--- config.mk ---
export PLATFORM = ihp-sg13g2
export DESIGN_NAME = add_seq_ctrl
export DESIGN_NICKNAME = d
export VERILOG_FILES = /design/src/rtl/add_seq_pkg.sv /design/src/rtl/add_seq_ctrl_add4_slice.sv /design/src/rtl/add_seq_ctrl.sv
export SDC_FILE = /design/constraint.sdc
export NUM_CORES = 1
export LEC_CHECK = 0
export ABC_AREA = 1
export BUFFER_PORTS_ARGS = -buffer_cell sg13g2_buf_2
export CORE_AREA = 20 20 156 159
export DETAILED_ROUTE_END_ITERATION = 6
export DIE_AREA = 0 0 176 179
export GPL_TIMING_DRIVEN = 0
export PLACE_DENSITY = 0.49
export REMOVE_ABC_BUFFERS = 1
export SLEW_MARGIN = 10
export SYNTH_ARGS = -nofsm -noshare
export SYNTH_HDL_FRONTEND = slang
export SYNTH_SLANG_ARGS = --single-unit
--- constraint.sdc ---
create_clock -name clk -period 1.2 [get_ports clk]
set_input_delay 0.18 -clock clk [delete_from_list [all_inputs] [get_ports clk]]
set_output_delay 0.18 -clock clk [all_outputs]
set_load 0.02 [all_outputs]
--- src/rtl/add_seq_pkg.sv ---
// Shared types and constants for the nibble-serial add sequencer.
package add_seq_pkg;
    localparam int NIBBLE_W = 4;

    typedef enum logic [1:0] {
        IDLE = 2'b00,
        RUN  = 2'b01,
        DONE = 2'b10
    } add_seq_state_t;
endpackage

--- src/rtl/add_seq_ctrl_add4_slice.sv ---
// Combinational 4-bit ripple-carry adder slice shared by every nibble of an operation.
module add4_slice
    import add_seq_pkg::*;
(
    input  logic [NIBBLE_W-1:0] ina,
    input  logic [NIBBLE_W-1:0] inb,
    input  logic                cin,
    output logic [NIBBLE_W-1:0] sum,
    output logic                cout
);
    logic c;

    always_comb begin
        sum = '0;
        c   = cin;
        for (int i = 0; i < NIBBLE_W; i++) begin
            sum[i] = ina[i] ^ inb[i] ^ c;
            c      = (ina[i] & inb[i]) | (c & (ina[i] ^ inb[i]));
        end
        cout = c;
    end
endmodule

--- src/rtl/add_seq_ctrl.sv ---
// Valid/ready sequencer running a DATA_W-bit add one nibble per clock through one add4_slice.
// Optional subtract mode (req_sub port) is enabled by defining ADD_SEQ_SUB_EN.
module add_seq_ctrl
    import add_seq_pkg::*;
#(
    parameter int DATA_W = 16
) (
    input  logic              clk,
    input  logic              rst_n,
    input  logic              req_valid,
    output logic              req_ready,
    input  logic [DATA_W-1:0] req_a,
    input  logic [DATA_W-1:0] req_b,
    input  logic              req_cin,
`ifdef ADD_SEQ_SUB_EN
    input  logic              req_sub,
`endif
    output logic              rsp_valid,
    input  logic              rsp_ready,
    output logic [DATA_W-1:0] rsp_sum,
    output logic              rsp_cout,
    output logic              busy
);
    localparam int NIB   = DATA_W / NIBBLE_W;
    localparam int IDX_W = (NIB > 1) ? $clog2(NIB) : 1;
    localparam logic [IDX_W-1:0] IDX_LAST = IDX_W'(NIB - 1);

    if ((DATA_W % NIBBLE_W) != 0 || DATA_W < 8) begin : g_bad_width
        $error("add_seq_ctrl: DATA_W must be a multiple of 4 and >= 8");
    end

    add_seq_state_t state, state_next;
    logic [IDX_W-1:0]    idx;
    logic                carry;
    logic [DATA_W-1:0]   a_reg, b_reg;
    logic                accept, step, last;
    logic                carry_init;
    logic [NIBBLE_W-1:0] nib_a, nib_b, slice_b, slice_sum;
    logic                slice_cout;

    assign req_ready = (state == IDLE);
    assign rsp_valid = (state == DONE);
    assign busy      = (state != IDLE);

    always_ff @(posedge clk or negedge rst_n) begin
        if (!rst_n) state <= IDLE;
        else        state <= state_next;
    end

    always_comb begin
        state_next = state;
        accept     = 1'b0;
        step       = 1'b0;
        last       = 1'b0;
        case (state)
            IDLE: if (req_valid) begin
                accept     = 1'b1;
                state_next = RUN;
            end
            RUN: begin
                step = 1'b1;
                if (idx == IDX_LAST) begin
                    last       = 1'b1;
                    state_next = DONE;
                end
            end
            DONE: if (rsp_ready) state_next = IDLE;
            default: state_next = IDLE;
        endcase
    end

    // Subtract is A + ~B + 1: invert B per nibble and force the initial carry.
`ifdef ADD_SEQ_SUB_EN
    logic sub_reg;

    always_ff @(posedge clk) begin
        if (accept) sub_reg <= req_sub;
    end

    assign slice_b    = nib_b ^ {NIBBLE_W{sub_reg}};
    assign carry_init = req_sub ? 1'b1 : req_cin;
`else
    assign slice_b    = nib_b;
    assign carry_init = req_cin;
`endif

    // Operands only matter from accept onward, so they carry no reset.
    always_ff @(posedge clk) begin
        if (accept) begin
            a_reg <= req_a;
            b_reg <= req_b;
        end
    end

    assign nib_a = a_reg[NIBBLE_W*idx +: NIBBLE_W];
    assign nib_b = b_reg[NIBBLE_W*idx +: NIBBLE_W];

    add4_slice u_slice (
        .ina  (nib_a),
        .inb  (slice_b),
        .cin  (carry),
        .sum  (slice_sum),
        .cout (slice_cout)
    );

    always_ff @(posedge clk or negedge rst_n) begin
        if (!rst_n) begin
            idx      <= '0;
            carry    <= 1'b0;
            rsp_sum  <= '0;
            rsp_cout <= 1'b0;
        end else if (accept) begin
            idx     <= '0;
            carry   <= carry_init;
            rsp_sum <= '0;
        end else if (step) begin
            rsp_sum[NIBBLE_W*idx +: NIBBLE_W] <= slice_sum;
            carry <= slice_cout;
            if (last) begin
                rsp_cout <= slice_cout;
                idx      <= '0;
            end else begin
                idx <= idx + 1'b1;
            end
        end
    end
endmodule

--- ihp-sg13g2_excerpts/config.mk ---
# Some lines of ihp-sg13g2/config.mk
# A value set with ?= is a default, which the design's own settings replace.
export DONT_USE_CELLS += \
sg13g2_lgcp_1 \
sg13g2_sighold \
sg13g2_slgcp_1 \
sg13g2_dfrbp_2
export MIN_ROUTING_LAYER    ?= Metal2
export MAX_ROUTING_LAYER    ?= Metal5
--- ihp-sg13g2_excerpts/tech.lef ---
# Some lines of ihp-sg13g2/lef/sg13g2_tech.lef
LAYER Metal2
  TYPE ROUTING ;
  DIRECTION VERTICAL ;
  PITCH 0.48 ;
  WIDTH 0.20 ;
END Metal2
LAYER Metal3
  TYPE ROUTING ;
  DIRECTION HORIZONTAL ;
  PITCH 0.42 ;
  WIDTH 0.20 ;
END Metal3
LAYER Metal4
  TYPE ROUTING ;
  DIRECTION VERTICAL ;
  PITCH 0.48 ;
  WIDTH 0.20 ;
END Metal4
LAYER Metal5
  TYPE ROUTING ;
  DIRECTION HORIZONTAL ;
  PITCH 0.42 ;
  WIDTH 0.20 ;
END Metal5
# Some lines of ihp-sg13g2/lef/sg13g2_stdcell.lef
SITE CoreSite
  CLASS CORE ;
  SIZE 0.48 BY 3.78 ;
END CoreSite
--- ihp-sg13g2_excerpts/setRC.tcl ---
# Some lines of ihp-sg13g2/setRC.tcl
# kohm/um and pF/um, for estimates until the routed wires are extracted.
set_layer_rc -layer Metal2 -resistance 2.53519E-03 -capacitance 1.69121E-04
set_layer_rc -layer Metal3 -resistance 1.54329E-03 -capacitance 1.82832E-04
set_layer_rc -layer Metal4 -resistance 6.31424E-04 -capacitance 1.66454E-04
set_layer_rc -layer Metal5 -resistance 6.84051E-04 -capacitance 8.57431E-05
set_wire_rc -signal -resistance 2.07259E-03 -capacitance 1.73072E-04
set_wire_rc -clock -resistance 2.48603E-03 -capacitance 1.44812E-04
--- ihp-sg13g2_excerpts/cells.lib ---
/* Parts of the Liberty data used for synthesis and timing (excerpt, values as in the source). It
   holds, for a selection of cell families, the type with the most instances after synthesis of the
   first run. It also covers part of the worst setup path after synthesis of the first run. Some of
   that path's arcs have their delay table, with only the index points near the path's slews and
   loads. Of an arc's conditions, only those that set its delay on the path are kept. Other cells,
   attributes and tables are omitted. */
/* ihp-sg13g2/lib/sg13g2_stdcell_typ_1p20V_25C.lib */
library (sg13g2_stdcell_typ_1p20V_25C) {
  delay_model : table_lookup;
  capacitive_load_unit (1,pf);
  leakage_power_unit : "1pW";
  time_unit : "1ns";
  voltage_unit : "1V";
  input_threshold_pct_fall : 50;
  input_threshold_pct_rise : 50;
  nom_temperature : 25;
  nom_voltage : 1.2;
  output_threshold_pct_fall : 50;
  output_threshold_pct_rise : 50;
  slew_lower_threshold_pct_fall : 20;
  slew_lower_threshold_pct_rise : 20;
  slew_upper_threshold_pct_fall : 80;
  slew_upper_threshold_pct_rise : 80;
  operating_conditions (sg13g2_stdcell_typ_1p20V_25C) {
    process : 1;
    temperature : 25;
    voltage : 1.2;
  }
  lu_table_template (TIMING_DELAY_7x7ds1) {
    variable_1 : input_net_transition;
    variable_2 : total_output_net_capacitance;
  }
  cell (sg13g2_buf_16) {
    area : 45.36;
    pin (X) {
      direction : "output";
      function : "A";
      max_capacitance : 4.8;
      timing () {
        related_pin : "A";
        timing_sense : positive_unate;
        timing_type : combinational;
        cell_fall (TIMING_DELAY_7x7ds1) {
          index_1 ("0.0186, 0.0966");
          index_2 ("0.001, 0.3744");
          values ( \
            "0.0631229, 0.12956", \
            "0.100157, 0.167888" \
          );
        }
      }
    }
    pin (A) {
      direction : "input";
      capacitance : 0.0170499;
    }
  }
  cell (sg13g2_dfrbpq_1) {
    area : 48.9888;
    cell_leakage_power : 510.516;
    pin (Q) {
      direction : "output";
      function : "IQ";
      max_capacitance : 0.3;
      timing () {
        related_pin : "CLK";
        timing_sense : non_unate;
        timing_type : rising_edge;
        cell_fall (TIMING_DELAY_7x7ds1) {
          index_1 ("0.0186, 0.0966");
          index_2 ("0.001, 0.0234");
          values ( \
            "0.154285, 0.209118", \
            "0.191894, 0.246853" \
          );
        }
      }
    }
    pin (CLK) {
      direction : "input";
      capacitance : 0.00276968;
    }
    pin (D) {
      direction : "input";
      capacitance : 0.00141962;
    }
    pin (RESET_B) {
      direction : "input";
      capacitance : 0.00508666;
    }
    ff (IQ,IQN) {
      clear : "RESET_B'";
      clocked_on : "CLK";
      next_state : "D";
    }
  }
  cell (sg13g2_mux2_1) {
    area : 18.144;
    cell_leakage_power : 246.339;
    pin (X) {
      direction : "output";
      function : "(!S*A0)+(S*A1)";
      max_capacitance : 0.3;
    }
    pin (A0) {
      direction : "input";
      capacitance : 0.00278055;
    }
    pin (A1) {
      direction : "input";
      capacitance : 0.00288461;
    }
    pin (S) {
      direction : "input";
      capacitance : 0.00505031;
    }
  }
  cell (sg13g2_nand2_1) {
    area : 7.2576;
    cell_leakage_power : 81.2456;
    pin (Y) {
      direction : "output";
      function : "!(A*B)";
      max_capacitance : 0.3;
    }
    pin (A) {
      direction : "input";
      capacitance : 0.00288593;
    }
    pin (B) {
      direction : "input";
      capacitance : 0.00297812;
    }
  }
  cell (sg13g2_nand2_2) {
    area : 10.8864;
    pin (Y) {
      direction : "output";
      function : "!(A*B)";
      max_capacitance : 0.6;
      timing () {
        related_pin : "A";
        timing_sense : negative_unate;
        timing_type : combinational;
        cell_rise (TIMING_DELAY_7x7ds1) {
          index_1 ("0.0186, 0.0966");
          index_2 ("0.001, 0.0468, 0.078");
          values ( \
            "0.0204448, 0.0866931, 0.130066", \
            "0.0389719, 0.129352, 0.17423" \
          );
        }
      }
    }
    pin (A) {
      direction : "input";
      capacitance : 0.00559162;
    }
    pin (B) {
      direction : "input";
      capacitance : 0.00571313;
    }
  }
  cell (sg13g2_nor2_1) {
    area : 7.2576;
    cell_leakage_power : 82.9235;
    pin (Y) {
      direction : "output";
      function : "!(A+B)";
      max_capacitance : 0.3;
    }
    pin (A) {
      direction : "input";
      capacitance : 0.00304068;
    }
    pin (B) {
      direction : "input";
      capacitance : 0.00291906;
    }
  }
  cell (sg13g2_nor2_2) {
    area : 10.8864;
    pin (Y) {
      direction : "output";
      function : "!(A+B)";
      max_capacitance : 0.3;
      timing () {
        related_pin : "A";
        timing_sense : negative_unate;
        timing_type : combinational;
        cell_rise (TIMING_DELAY_7x7ds1) {
          index_1 ("0.0186, 0.0966");
          index_2 ("0.0234, 0.039");
          values ( \
            "0.106203, 0.15156", \
            "0.136898, 0.183051" \
          );
        }
      }
      timing () {
        related_pin : "B";
        timing_sense : negative_unate;
        timing_type : combinational;
        cell_fall (TIMING_DELAY_7x7ds1) {
          index_1 ("0.0186, 0.0966, 0.174");
          index_2 ("0.001, 0.0234");
          values ( \
            "0.0197571, 0.0476104", \
            "0.0386333, 0.0870498", \
            "0.0485818, 0.112864" \
          );
        }
      }
    }
    pin (A) {
      direction : "input";
      capacitance : 0.00580332;
    }
    pin (B) {
      direction : "input";
      capacitance : 0.00560432;
    }
  }
  cell (sg13g2_o21ai_1) {
    area : 9.072;
    pin (Y) {
      direction : "output";
      function : "!((A1+A2)*B1)";
      max_capacitance : 0.3;
      timing () {
        related_pin : "A1";
        timing_sense : negative_unate;
        timing_type : combinational;
        cell_rise (TIMING_DELAY_7x7ds1) {
          index_1 ("0.0186, 0.0966");
          index_2 ("0.001, 0.0234");
          values ( \
            "0.0668415, 0.223627", \
            "0.0953483, 0.256032" \
          );
        }
      }
    }
    pin (A1) {
      direction : "input";
      capacitance : 0.00337155;
    }
    pin (A2) {
      direction : "input";
      capacitance : 0.0033406;
    }
    pin (B1) {
      direction : "input";
      capacitance : 0.00320963;
    }
  }
  cell (sg13g2_xnor2_1) {
    area : 14.5152;
    pin (Y) {
      direction : "output";
      function : "!(A^B)";
      max_capacitance : 0.3;
      timing () {
        related_pin : "A";
        timing_sense : positive_unate;
        timing_type : combinational;
        when : "B";
        cell_fall (TIMING_DELAY_7x7ds1) {
          index_1 ("0.0186, 0.0966, 0.174");
          index_2 ("0.001, 0.0234, 0.039");
          values ( \
            "0.071193, 0.16795, 0.232227", \
            "0.106734, 0.203694, 0.26812", \
            "0.130174, 0.227612, 0.291968" \
          );
        }
      }
    }
    pin (A) {
      direction : "input";
      capacitance : 0.00562179;
    }
    pin (B) {
      direction : "input";
      capacitance : 0.00508831;
    }
  }
}
# The excerpt's cells in the synthesized netlist of the first run
# synth_cells_by_type
lib_cell	n	total_area_um2
nand2_1	61	442.7
dfrbpq_1	54	2645.4
mux2_1	29	526.2
nor2_1	20	145.2
o21ai_1	18	163.3
nand2_2	5	54.4
xnor2_1	4	58.1
buf_16	2	90.7
nor2_2	2	21.8
other types (12)	49	408.1
total	244	4555.8

# Slew, load and delay along the worst setup path after synthesis of the first run
# Ideal clock, no wire load.
# synth_path_start
kind	register -> register
launch_clk_at_ns	0.0000
# synth_path_arcs
lib_cell	pins	edge_in_out	input_transition_ns	load_cap_pF	cell_delay_ns	t_out_ns
dfrbpq_1	CLK->Q	rise->fall	0.0000	0.0196	0.1908	0.1908
buf_16	A->X	fall->fall	0.0678	0.0322	0.0921	0.2830
nor2_2	A->Y	fall->rise	0.0236	0.0331	0.1364	0.4194
nand2_1	A->Y	rise->fall	0.1524	0.0031	0.0744	0.4938
o21ai_1	B1->Y	fall->rise	0.0542	0.0058	0.0554	0.5492
nor2_2	B->Y	rise->fall	0.0983	0.0084	0.0550	0.6042
xnor2_1	A->Y	fall->fall	0.0356	0.0089	0.1130	0.7172
o21ai_1	A1->Y	fall->rise	0.0741	0.0108	0.1569	0.8740
nand2_2	A->Y	rise->fall	0.1457	0.0083	0.0780	0.9521
nand2_2	A->Y	fall->rise	0.0582	0.0057	0.0379	0.9900
nand2_2	A->Y	rise->fall	0.0339	0.0169	0.0682	1.0581
nand2_2	A->Y	fall->rise	0.0694	0.0059	0.0412	1.0993
nand2_1	A->Y	rise->fall	0.0321	0.0028	0.0421	1.1414
nand2_1	A->Y	fall->rise	0.0414	0.0014	0.0302	1.1716
# synth_capture
arrival_time_ns	1.1716
required_ns	1.0831
slack_ns	-0.0884

==> metrics.md, run 1 <==
| Metric | Value |
|---|---|
| Most frequent cells in the layout | `buf_2, dfrbpq_1, nand2_1` |
| Area of the multi-input gates | `~1800 um2` |
| Commonest non-fill, non-tap cell in the layout | `buf_2` |
| Antenna viol nets, final | `0` |
| # DRC | `0` |
| FF+latch area | `around 2600 um2` |
| First-pass GRT wire length | `13.9 mm` |
| Final Setup Violations | `18` |
| Worst-Margin Slew | `roughly 0.23 ns` |
| Reg clk slew, reported paths | `around 0.050 ns` |
| TritonCTS clock tree | `built` |
| Max-fanout violation count | `0` |
| WL Metal2 | `about 4.8 mm` |
| Routed WL | `roughly 9 mm` |
| Layout Area Growth over Synthesis | `25.3%` |
| Share of cells above drive strength 1 | `a little over 30%` |
| Critical path arrival | `between 1.5 and 2 ns` |
| Synthesized flop and latch total | `54` |
| Diode count | `0` |
| Fin. max-slew vios | `0` |
| GR Util All Layers | `under 10%` |
| Port Buffer Count | `56` |
| Drt first pass iters | `4` |
| Fin Clk Skew | `between 0.007 and 0.008 ns` |
| Die footprint | `~32000 um2` |
| Cell count after placement | `338` |
| CP Capture Type | `flop` |
| Hold Buf Count CTS | `0` |
| Core Footprint | `18500 um2` |
| Root buf cell | `buf_4` |
| Dpl cell area | `5260 um2` |
| Failing checks | `negative setup slack` |
| Initial antenna violation count | `0` |
| Count of cell types in the netlist | `21` |
| Req. time, crit path | `between 1 and 1.5 ns` |
| RSZ-0062 raised after global routing | `true` |
| Area of the mapped netlist | `between 4000 and 5000 um2` |
| Outcome | `complete, but fails checks` |
| CTS Buf Count | `9` |
| H-tree Lvls | `3` |
| Routed length on Metal3 | `4.46 mm` |
| I/O pins | `57` |
| Worst-path fanout max | `7` |
| Maximum clock path buffer count | `2` |
| Number of global-route vias before repair | `about 2.1k` |
| Initial DRC Count | `45` |
| Worst Setup Start Kind | `flop` |
| Final non-filler cell total | `about 370` |
| Die Span Y | `179 um` |
| Post-synthesis average cell area | `18.7 um2` |
| Floorplan row count | `36` |
| Setup CP Type | `flop to flop` |
| Die X | `176 um` |
| Max_slew headroom | `around 90%` |
| GRT Residual Overflow | `0` |
| Syn Inst Count | `244` |
| Clock Sinks | `54` |
| Via/cell ratio | `between 5 and 6` |
| Final Cycle Share | `118%` |
| Clock Latency Late Sink | `around 0.24 ns` |
| Wire length per cell | `25.2 um` |
| Minimum clock period | `between 1 and 1.5 ns` |
| DR WL Metal4 | `roughly 13 um` |
| Tapcells inserted | `0` |
| Synth warnings | `1` |
| Initial Util | `approximately 25%` |
| Largest net degree at the start of global routing | `9` |
| Hold Path Class | `input pin to flop` |
| Fmax | `between 700 and 800 MHz` |
| Fillcell total | `~1.3k` |
| Final hold violation count | `0` |
| Setup ws final | `-0.212 ns` |
| Sequential area share after synthesis | `approximately 58%` |
| Gp weighted congestion | `approximately 0.51` |
| Final instance area | `between 5000 and 6000 um2` |
| DR vias | `1883` |
| Final nets | `~410` |
| Detail Placement HPWL | `7.25 mm` |
| Max Cap Viol | `0` |
| Fin util | `a little under a third` |
cells in the mapped netlist, drive strengths merged:
cell     n  share of area (%)
dfrbpq  54                 58
inv     16                2.1
tiehi    1               0.16
o21ai   18                3.6
nand4    2               0.48
nor2b    1               0.20
xnor2    4                1.3
buf      6                2.6
nand2   66                 11
a22oi    5                1.2
mux2    29                 12
a21oi    5                1.0
nand2b   2               0.40
nor2    22                3.7
nand3   11                2.2
xor2     2               0.64
final timing paths:
path,end,depth (start not counted),start,slack (ns)
max in group asynchronous,rsp_sum[10],3,rst_n,0.64
hold reg to reg,rsp_sum[10],2,rsp_sum[10],0.29
setup reg to reg,carry,14,idx[0],-0.21
hold / removal,a_reg[9],3,req_a[9],0.12
min in group asynchronous,state[1],2,rst_n,0.25
setup / recovery,carry,14,idx[0],-0.21
what timing repair did:
| item | 4_1_cts | 5_1_grt |
|---|---|---|
| pin swaps | 14 | 12 |
| setup buffers | 19 | 4 |
| endpoints found under the hold margin | 0 | 0 |
| gates resized for setup | 30 | 11 |
| endpoints found under the setup margin | 18 | 40 |
worst max-delay path: stages (launching register included):
cell and delay, ns:
dfrbpq_2 0.20, buf_8 0.08, nor2_2 0.10, buf_8 0.11, nand2_2 0.04, o21ai_1 0.05, nor2_2 0.06, xnor2_1 0.11
o21ai_1 0.17, nand2_2 0.09, nand2_2 0.04, nand2_2 0.09, nand2_2 0.07, nand2_2 0.05, nand2_2 0.03
cell type report:
class                           count  share of cell area [%]
Tie cell                           32                    4.07
Clock buffer                        9                    2.29
Sequential cell                    54                    46.4
Clock inverter                      2                   0.191
Multi-Input combinational cell    167                    30.9
Timing Repair Buffer               88                    14.4
Inverter                           16                    1.78
layer usage:
metal   global-route usage (%)  vias to the layer above  share of wire, %
Metal3                    7.27                        8                48
Metal5                       0                        -                 0
Metal1                       -                     1059                 -
Metal4                       0                        0              0.14
Metal2                    9.50                      816                52
per-stage QoR:
stage	worst slack (ns)	TNS (ns)	hold slack, ns
3_3_place_gp	-1.09	-42.55	0.278
4_1_cts	-0.215	-2.22	0.105
6_report	-0.212	-2.15	0.118
5_1_grt	-0.327	-4.01	0.0888
3_5_place_dp	-0.584	-8.80	0.281
2_1_floorplan	-0.621	-23.94	0.271
logic make-up after synthesis:
logic type                synth area share [%]
buffers and inverters                     4.70
other                                    0.159
muxes                                     11.5
DFF                                       58.1
and+or+nand+nor                           17.8
AOI/OAI and AO/OA                         5.77
xor gates and xnor gates                  1.91
Power of run 1 is not shown: default switching activity piles up to over one toggle a cycle in this logic, so the estimate is an artifact.
==> run 2: changes to the inputs <==
--- a/config.mk
+++ b/config.mk
@@ -7,13 +7,14 @@
 export LEC_CHECK = 0
 export ABC_AREA = 1
 export BUFFER_PORTS_ARGS = -buffer_cell sg13g2_buf_2
-export CORE_AREA = 20 20 156 159
+export CORE_AREA = 20 20 163 166
 export DETAILED_ROUTE_END_ITERATION = 6
-export DIE_AREA = 0 0 176 179
+export DIE_AREA = 0 0 183 186
 export GPL_TIMING_DRIVEN = 0
-export PLACE_DENSITY = 0.49
+export PLACE_DENSITY = 0.48
 export REMOVE_ABC_BUFFERS = 1
 export SLEW_MARGIN = 10
 export SYNTH_ARGS = -nofsm -noshare
 export SYNTH_HDL_FRONTEND = slang
+export SYNTH_HIERARCHICAL = 1
 export SYNTH_SLANG_ARGS = --single-unit
==> run 2 against run 1 <==
Net effect:
- the flow still finishes with violations (negative setup slack)
- sequential share of layout area decreased by 4.1 points
- via count increased by 22%
- die area grew 8.0%
- sequential cell count is the same
- worst setup slack worse by 0.027 ns
- fmax decreased by 1.8%
- area after synthesis is 10% higher
- cell count is 22% higher
- core utilization is 0.55 points higher
- routed wire length is 14% higher
- critical path type unchanged
- largest cell class unchanged
==> metrics.md, run 2 <==
| Metric | Value |
|---|---|
| Top cells by count, synth | `nand2_1, dfrbpq_1, inv_1` |
| Area share of and/or/nand/nor cells after synthesis | `22.4%` |
| Routed WL | `10.5 mm` |
| Sequential area share after synthesis | `about 53%` |
| Initial antenna violation count | `0` |
| Sw Pwr | `between 0.002 and 0.003 W` |
| Die X | `between 150 and 200 um` |
| Pint | `~0.0058 W` |
| Min-Delay Endpoint | `a_reg[12]` |
| Peak per-stage delay on the critical path | `roughly 0.20 ns` |
| Post-synthesis xor/xnor area fraction | `under 10%` |
| CP cell instances | `buf_8 > nor2_2 > buf_8 > a22oi_1 > nand2_2 > nor2_2 > o21ai_1 > nand2_1 > nand2_2 > nand2_2 > nand2_2 > nand2_2 > nand2_2 > buf_2 > nand3_1 > nand2_1` |
| Fin Clk Skew | `0.00369 ns` |
| GRT Residual Overflow | `0` |
| Initial DRC Count | `approximately 110` |
| Hold Path Class | `input pin to flop` |
| Worst path most repeated cell | `nand2_2` |
| Synth top area cells | `dfrbpq_1, nand2_1, o21ai_1, buf_16, inv_1` |
| Fin util | `between 30% and 40%` |
| CTS Buf Count | `9` |
| Post-synthesis average cell area | `~16 um2` |
| Root buf cell | `buf_8` |
| Drt first pass iters | `4` |
| Fmax | `695 MHz` |
| Max_slew headroom | `between 80 and 90%` |
| Clock Latency Late Sink | `0.18 ns` |
| Compound-Gate Fraction of Synth Area | `9.87%` |
| Maximum clock path buffer count | `2` |
| Final instance area | `6270 um2` |
| Mux cell area share after synthesis | `0%` |
| First-pass GRT wire length | `about 17 mm` |
| Syn Inst Count | `~310` |
| Number of global-route vias before repair | `approximately 2.6k` |
| Via/cell ratio | `between 5 and 6` |
| Count of cell types in the netlist | `23` |
| Tapcells inserted | `0` |
| Core Footprint | `between 15000 and 20000 um2` |
| Synth warnings | `4` |
| Max stage delay cell, worst path | `dfrbpq_2` |
| Reg2Reg Launch Point | `idx[1]` |
| HP Start | `req_a[12]` |
| Dominant synthesized flop cell | `dfrbpq_1` |
| Reg power frac | `approximately 45%` |
| Worst-path fanout max | `5` |
| Critical path arrival | `1.49 ns` |
| Max-fanout violation count | `0` |
| Final hold violation count | `0` |
| Cell count after placement | `just over 400` |
| Reg2reg setup slack | `-0.24 ns` |
| Proportion of netlist area held by the largest area contributor | `between 50 and 60%` |
| Comb pwr share | `approximately 43%` |
| Worst hold stages | `3` |
| Most frequent cells in the layout | `buf_2, nand2_1, dfrbpq_1` |
| Fillcell total | `between 1k and 1.5k` |
| # DRC | `0` |
| R2r worst-path depth | `16` |
| Commonest non-fill, non-tap cell in the layout | `buf_2` |
| Clock share of power | `around an eighth` |
| Max Cap Viol | `0` |
| Switching share of total power | `between 30% and 40%` |
| Outcome | `complete, but fails checks` |
| Setup ws final | `-0.238 ns` |
| Area of the mapped netlist | `approximately 5000 um2` |
| Final non-filler cell total | `around 450` |
| Minimum clock period | `1.44 ns` |
| Req. time, crit path | `approximately 1.3 ns` |
| Reg clk slew, reported paths | `0.03 ns` |
| Setup total negative slack | `-2.70 ns` |
| GR Util All Layers | `roughly 4.4%` |
| Floorplan row count | `37` |
| Most frequent cell after synthesis | `nand2_1` |
| Synthesized flop and latch total | `54` |
| Max rail drop VDD | `between 30 and 40 mV` |
| Worst r2r dst | `rsp_sum[15]` |
| Share of cells above drive strength 1 | `between 20% and 30%` |
| Wire length per cell | `23.4 um` |
| Power per cell area | `around 1400 nW/um2` |
| Die footprint | `approximately 34000 um2` |
| Initial Util | `around a quarter` |
| Final Cycle Share | `120%` |
| TritonCTS clock tree | `built` |
| Setup CP Type | `flop to flop` |
| Largest family of logic cells by synthesized area | `simple AND/OR/NAND/NOR gates` |
| Antenna viol nets, final | `0` |
| Failing checks | `negative setup slack` |
| Worst-Margin Slew | `between 0.2 and 0.3 ns` |
| Dpl cell area | `5550 um2` |
| Fin. max-slew vios | `0` |
| Leakage | `around 870 nW` |
| Diode count | `0` |
| Port Buffer Count | `between 50 and 60` |
| H-tree Lvls | `3` |
| Clock Sinks | `between 50 and 60` |
| Final nets | `just under 500` |
| CP Capture Type | `flop` |
| Layout Area Growth over Synthesis | `25.0%` |
| Final Setup Violations | `18` |
| Gp weighted congestion | `0.493` |
| Tot Pwr | `between 0.008 and 0.009 W` |
| Detail Placement HPWL | `~8 mm` |
| RSZ-0062 raised after global routing | `true` |
| Die Span Y | `between 150 and 200 um` |
| I/O pins | `57` |
| Largest net degree at the start of global routing | `9` |
| Synth area leader | `dfrbpq_1` |
| Worst Setup Start Kind | `flop` |
| DR vias | `2305` |
==> run 2: worst max-delay path by stage <==
stage	slack, ns	depth (start not counted)	startpoint	to
after floorplan	-0.31	13	idx[0]	rsp_sum[3]
after global placement	-0.91	10	idx[0]	rsp_sum[2]
after detailed placement	-0.67	13	idx[0]	rsp_sum[2]
after CTS	-0.26	14	idx[0]	rsp_sum[10]
after global routing	-0.37	16	idx[0]	rsp_sum[15]
final	-0.24	16	idx[1]	rsp_sum[15]
==> run 2: timing repair <==
item	4_1_cts	5_1_grt
cloned	0	0
gates resized for setup	49	20
endpoints found under the hold margin	0	0
setup endpoints to repair	47	37
hold buffers	0	0
setup buffers	38	9
pin swaps	43	26
==> run 2: logic make-up after synthesis <==
kind of cell | Yosys count
flip-flops | 54
buffers and inverters | 57
AND/OR/NAND/NOR | 136
XOR/XNOR | 6
other | 1
AO/OA/AOI/OAI | 53
==> run 2: per-stage QoR <==
step	hold WS, ns	setup slack (ns)
after CTS	0.163	-0.255
final	0.176	-0.238
after detailed placement	0.280	-0.667
after global routing	0.168	-0.373
after global placement	0.278	-0.910
after floorplan	0.266	-0.314
==> run 2: critical path, delay by kind of cell (launching register included) <==
| family | cells | cell delay (ns) |
|---|---|---|
| and+or+nand+nor | 11 | 0.68 |
| buffers and inverters | 3 | 0.28 |
| AOI/OAI and AO/OA | 2 | 0.18 |
| DFF | 1 | 0.20 |
==> run 2: layer usage <==
| metal | up-vias | wire length (um) | share of wire, % | GRT usage [%] |
|---|---|---|---|---|
| Metal5 | - | 6 | 0.057 | 0 |
| Metal4 | 3 | 388 | 3.7 | 0.498 |
| Metal3 | 47 | 4600 | 44 | 7.01 |
| Metal2 | 968 | 5520 | 52 | 10.5 |
| Metal1 | 1287 | - | - | - |
==> run 2: cell type report <==
class | instances | area [um2] | share of cell area, %
Inverter | 41 | 238 | 3.79
Clock inverter | 2 | 10.9 | 0.174
Tie cell | 32 | 232 | 3.70
Clock buffer | 9 | 212 | 3.39
Multi-Input combinational cell | 195 | 1780 | 28.5
Timing Repair Buffer | 116 | 1140 | 18.2
Sequential cell | 54 | 2650 | 42.3
==> run 2: power groups by stage <==
stage          logic [W]  clock network [W]  registers [W]
2_1_floorplan    0.00163                  0        0.00387
3_3_place_gp     0.00253                  0        0.00383
3_5_place_dp     0.00274                  0        0.00380
4_1_cts          0.00350            0.00103        0.00379
5_1_grt          0.00411            0.00108        0.00387
6_report         0.00366           0.000993        0.00381
(Power assumes the default switching activity.)
==> run 3: changes to the inputs <==
--- a/config.mk
+++ b/config.mk
@@ -7,14 +7,14 @@
 export LEC_CHECK = 0
 export ABC_AREA = 1
 export BUFFER_PORTS_ARGS = -buffer_cell sg13g2_buf_2
-export CORE_AREA = 20 20 163 166
+export CORE_AREA = 20 20 156 159
 export DETAILED_ROUTE_END_ITERATION = 6
-export DIE_AREA = 0 0 183 186
+export DIE_AREA = 0 0 176 179
 export GPL_TIMING_DRIVEN = 0
 export PLACE_DENSITY = 0.48
+export RECOVER_POWER = 50
 export REMOVE_ABC_BUFFERS = 1
 export SLEW_MARGIN = 10
 export SYNTH_ARGS = -nofsm -noshare
 export SYNTH_HDL_FRONTEND = slang
-export SYNTH_HIERARCHICAL = 1
 export SYNTH_SLANG_ARGS = --single-unit
==> constraint.sdc (replaced) <==
create_clock -name clk -period 1.67 [get_ports clk]
set_input_delay 0.2505 -clock clk [delete_from_list [all_inputs] [get_ports clk]]
set_output_delay 0.2505 -clock clk [all_outputs]
set_load 0.02 [all_outputs]
==> run 3 against run 2 <==
Net effect:
- the run now ends clean
- cell area fell by 13%
- fmax is 5.9% lower
- clock-buffer cell count unchanged
- cell count decreased by 21%
- die area shrank 7.4%
- register-to-register slack improved by 0.38 ns
- global-route usage is 0.26 points lower
- sequential share of layout area rose by 6.1 points
- worst hold slack better by 0.015 ns
- via count is 21% lower
- clock skew fell by 0.00080 ns
- worst setup slack better by 0.38 ns
==> metrics.md, run 3 (synthesis results as in run 1) <==
| Metric | Value |
|---|---|
| Reg clk slew, reported paths | `around 0.050 ns` |
| Layout Area Growth over Synthesis | `20.0%` |
| Initial antenna violation count | `0` |
| Routed length on Metal3 | `between 4 and 5 mm` |
| WL Metal2 | `about 4.6 mm` |
| Commonest non-fill, non-tap cell in the layout | `nand2_1` |
| Initial Util | `roughly 25%` |
| Setup ws final | `0.142 ns` |
| Fin Clk Skew | `between 0.002 and 0.003 ns` |
| Floorplan row count | `36` |
| Pre-CTS setup slack | `-0.104 ns` |
| Final Setup Violations | `0` |
| Core Footprint | `about 18000 um2` |
| Routed WL | `around 9 mm` |
| DR WL Metal4 | `62 um` |
| Hold Path Class | `input pin to flop` |
| Setup CP Type | `flop to flop` |
| Worst-path fanout max | `8` |
| Die Span Y | `~180 um` |
| CTS Buf Count | `9` |
| CP Capture Type | `flop` |
| Max_slew headroom | `between 80% and 90%` |
| Fmax | `654 MHz` |
| Final hold violation count | `0` |
| Root buf cell | `buf_4` |
| Setup total negative slack | `0 ns` |
| Req. time, crit path | `about 1.8 ns` |
| Hold Buf Count CTS | `0` |
| Max Cap Viol | `0` |
| Max-fanout violation count | `0` |
| Peak per-stage delay on the critical path | `roughly 0.22 ns` |
| # DRC | `0` |
| TritonCTS clock tree | `built` |
| GR Util All Layers | `under 10%` |
| Tapcells inserted | `0` |
| Initial DRC Count | `53` |
| RSZ-0062 raised after global routing | `true` |
| Wire length per cell | `approximately 26 um` |
| Via/cell ratio | `5.10` |
| DR top layer | `Metal4` |
| Clock Sinks | `54` |
| Gp weighted congestion | `between 0.5 and 0.6` |
| H-tree Lvls | `3` |
| Fin. max-slew vios | `0` |
| CP cell instances | `buf_2 > nand2_1 > o21ai_1 > nor2_2 > xnor2_1 > o21ai_1 > nand2_2 > nand3_1 > buf_4 > nand3_1 > nand2_1` |
| Fin util | `29.6%` |
| Outcome | `finished, final reports clean` |
| Share of cells above drive strength 1 | `approximately 18%` |
| Die footprint | `approximately 32000 um2` |
| Worst Setup Start Kind | `flop` |
| I/O pins | `57` |
| Minimum clock period | `between 1.5 and 2 ns` |
| Drt first pass iters | `4` |
| Clock Latency Late Sink | `~0.24 ns` |
| Diode count | `0` |
| First-pass GRT wire length | `about 14 mm` |
| Detail Placement HPWL | `approximately 7.3 mm` |
| Final nets | `just under 400` |
| Die X | `~180 um` |
| GRT Residual Overflow | `0` |
| Worst-Margin Slew | `around 0.27 ns` |
| Antenna viol nets, final | `0` |
| Max stage delay cell, worst path | `dfrbpq_1` |
| Final Cycle Share | `91.5%` |
| Port Buffer Count | `56` |
| DR vias | `1811` |
| Maximum clock path buffer count | `2` |
| Most frequent cells in the layout | `nand2_1, dfrbpq_1, buf_2` |
| Largest net degree at the start of global routing | `9` |
| Critical path arrival | `between 1.5 and 2 ns` |
| Number of global-route vias before repair | `2056` |
## run 3: layout make-up
type	count	area (um2)
fillers	1268	13000
flip-flops and latches	54	2650
multi-input cells	167	1700
repair buffers	75	646
tie cells	32	232
clock buffers	9	131
inverters	16	98.0
clock inverters	2	10.9
## run 3: path summary, 6_finish.rpt
path	start	to	slack [ns]	cells after the start
setup reg to reg	idx[0]	rsp_sum[7]	0.14	11
hold / removal	req_a[9]	a_reg[9]	0.19	3
setup / recovery	idx[0]	rsp_sum[7]	0.14	11
hold reg to reg	rsp_sum[2]	rsp_sum[2]	0.29	2
min in group asynchronous	rst_n	state[0]	0.42	2
max in group asynchronous	rst_n	rsp_sum[15]	0.95	3
## run 3: per-layer routing
metal / global-route usage [%] / vias to the layer above
Metal3: 7.29 / 14
Metal2: 9.44 / 761
Metal4: 0 / 0
Metal1: - / 1036
Metal5: 0 / -
## run 3: critical path: cells and delay by family (launching register included)
family / cells / cell delay [ns]
and+or+nand+nor: 6 / 0.49
buffers and inverters: 2 / 0.25
xor gates and xnor gates: 1 / 0.12
DFF: 1 / 0.22
AOI/OAI and AO/OA: 2 / 0.33
## run 3: per-stage QoR
step | instances | hold slack (ns) | instance area [um2]
after CTS | 349 | 0.179 | 5420
after floorplan | 269 | 0.271 | 4660
final | 355 | 0.191 | 5460
after global placement | 325 | 0.279 | 5170
after global routing | 355 | 0.169 | 5460
after detailed placement | 337 | 0.280 | 5260
## run 3: repair_timing
item	CTS	global route
pin swaps	1	3
setup endpoints to repair	10	10
setup buffers	1	6
gates resized for setup	4	5
Power of run 3 is left out for the same reason.
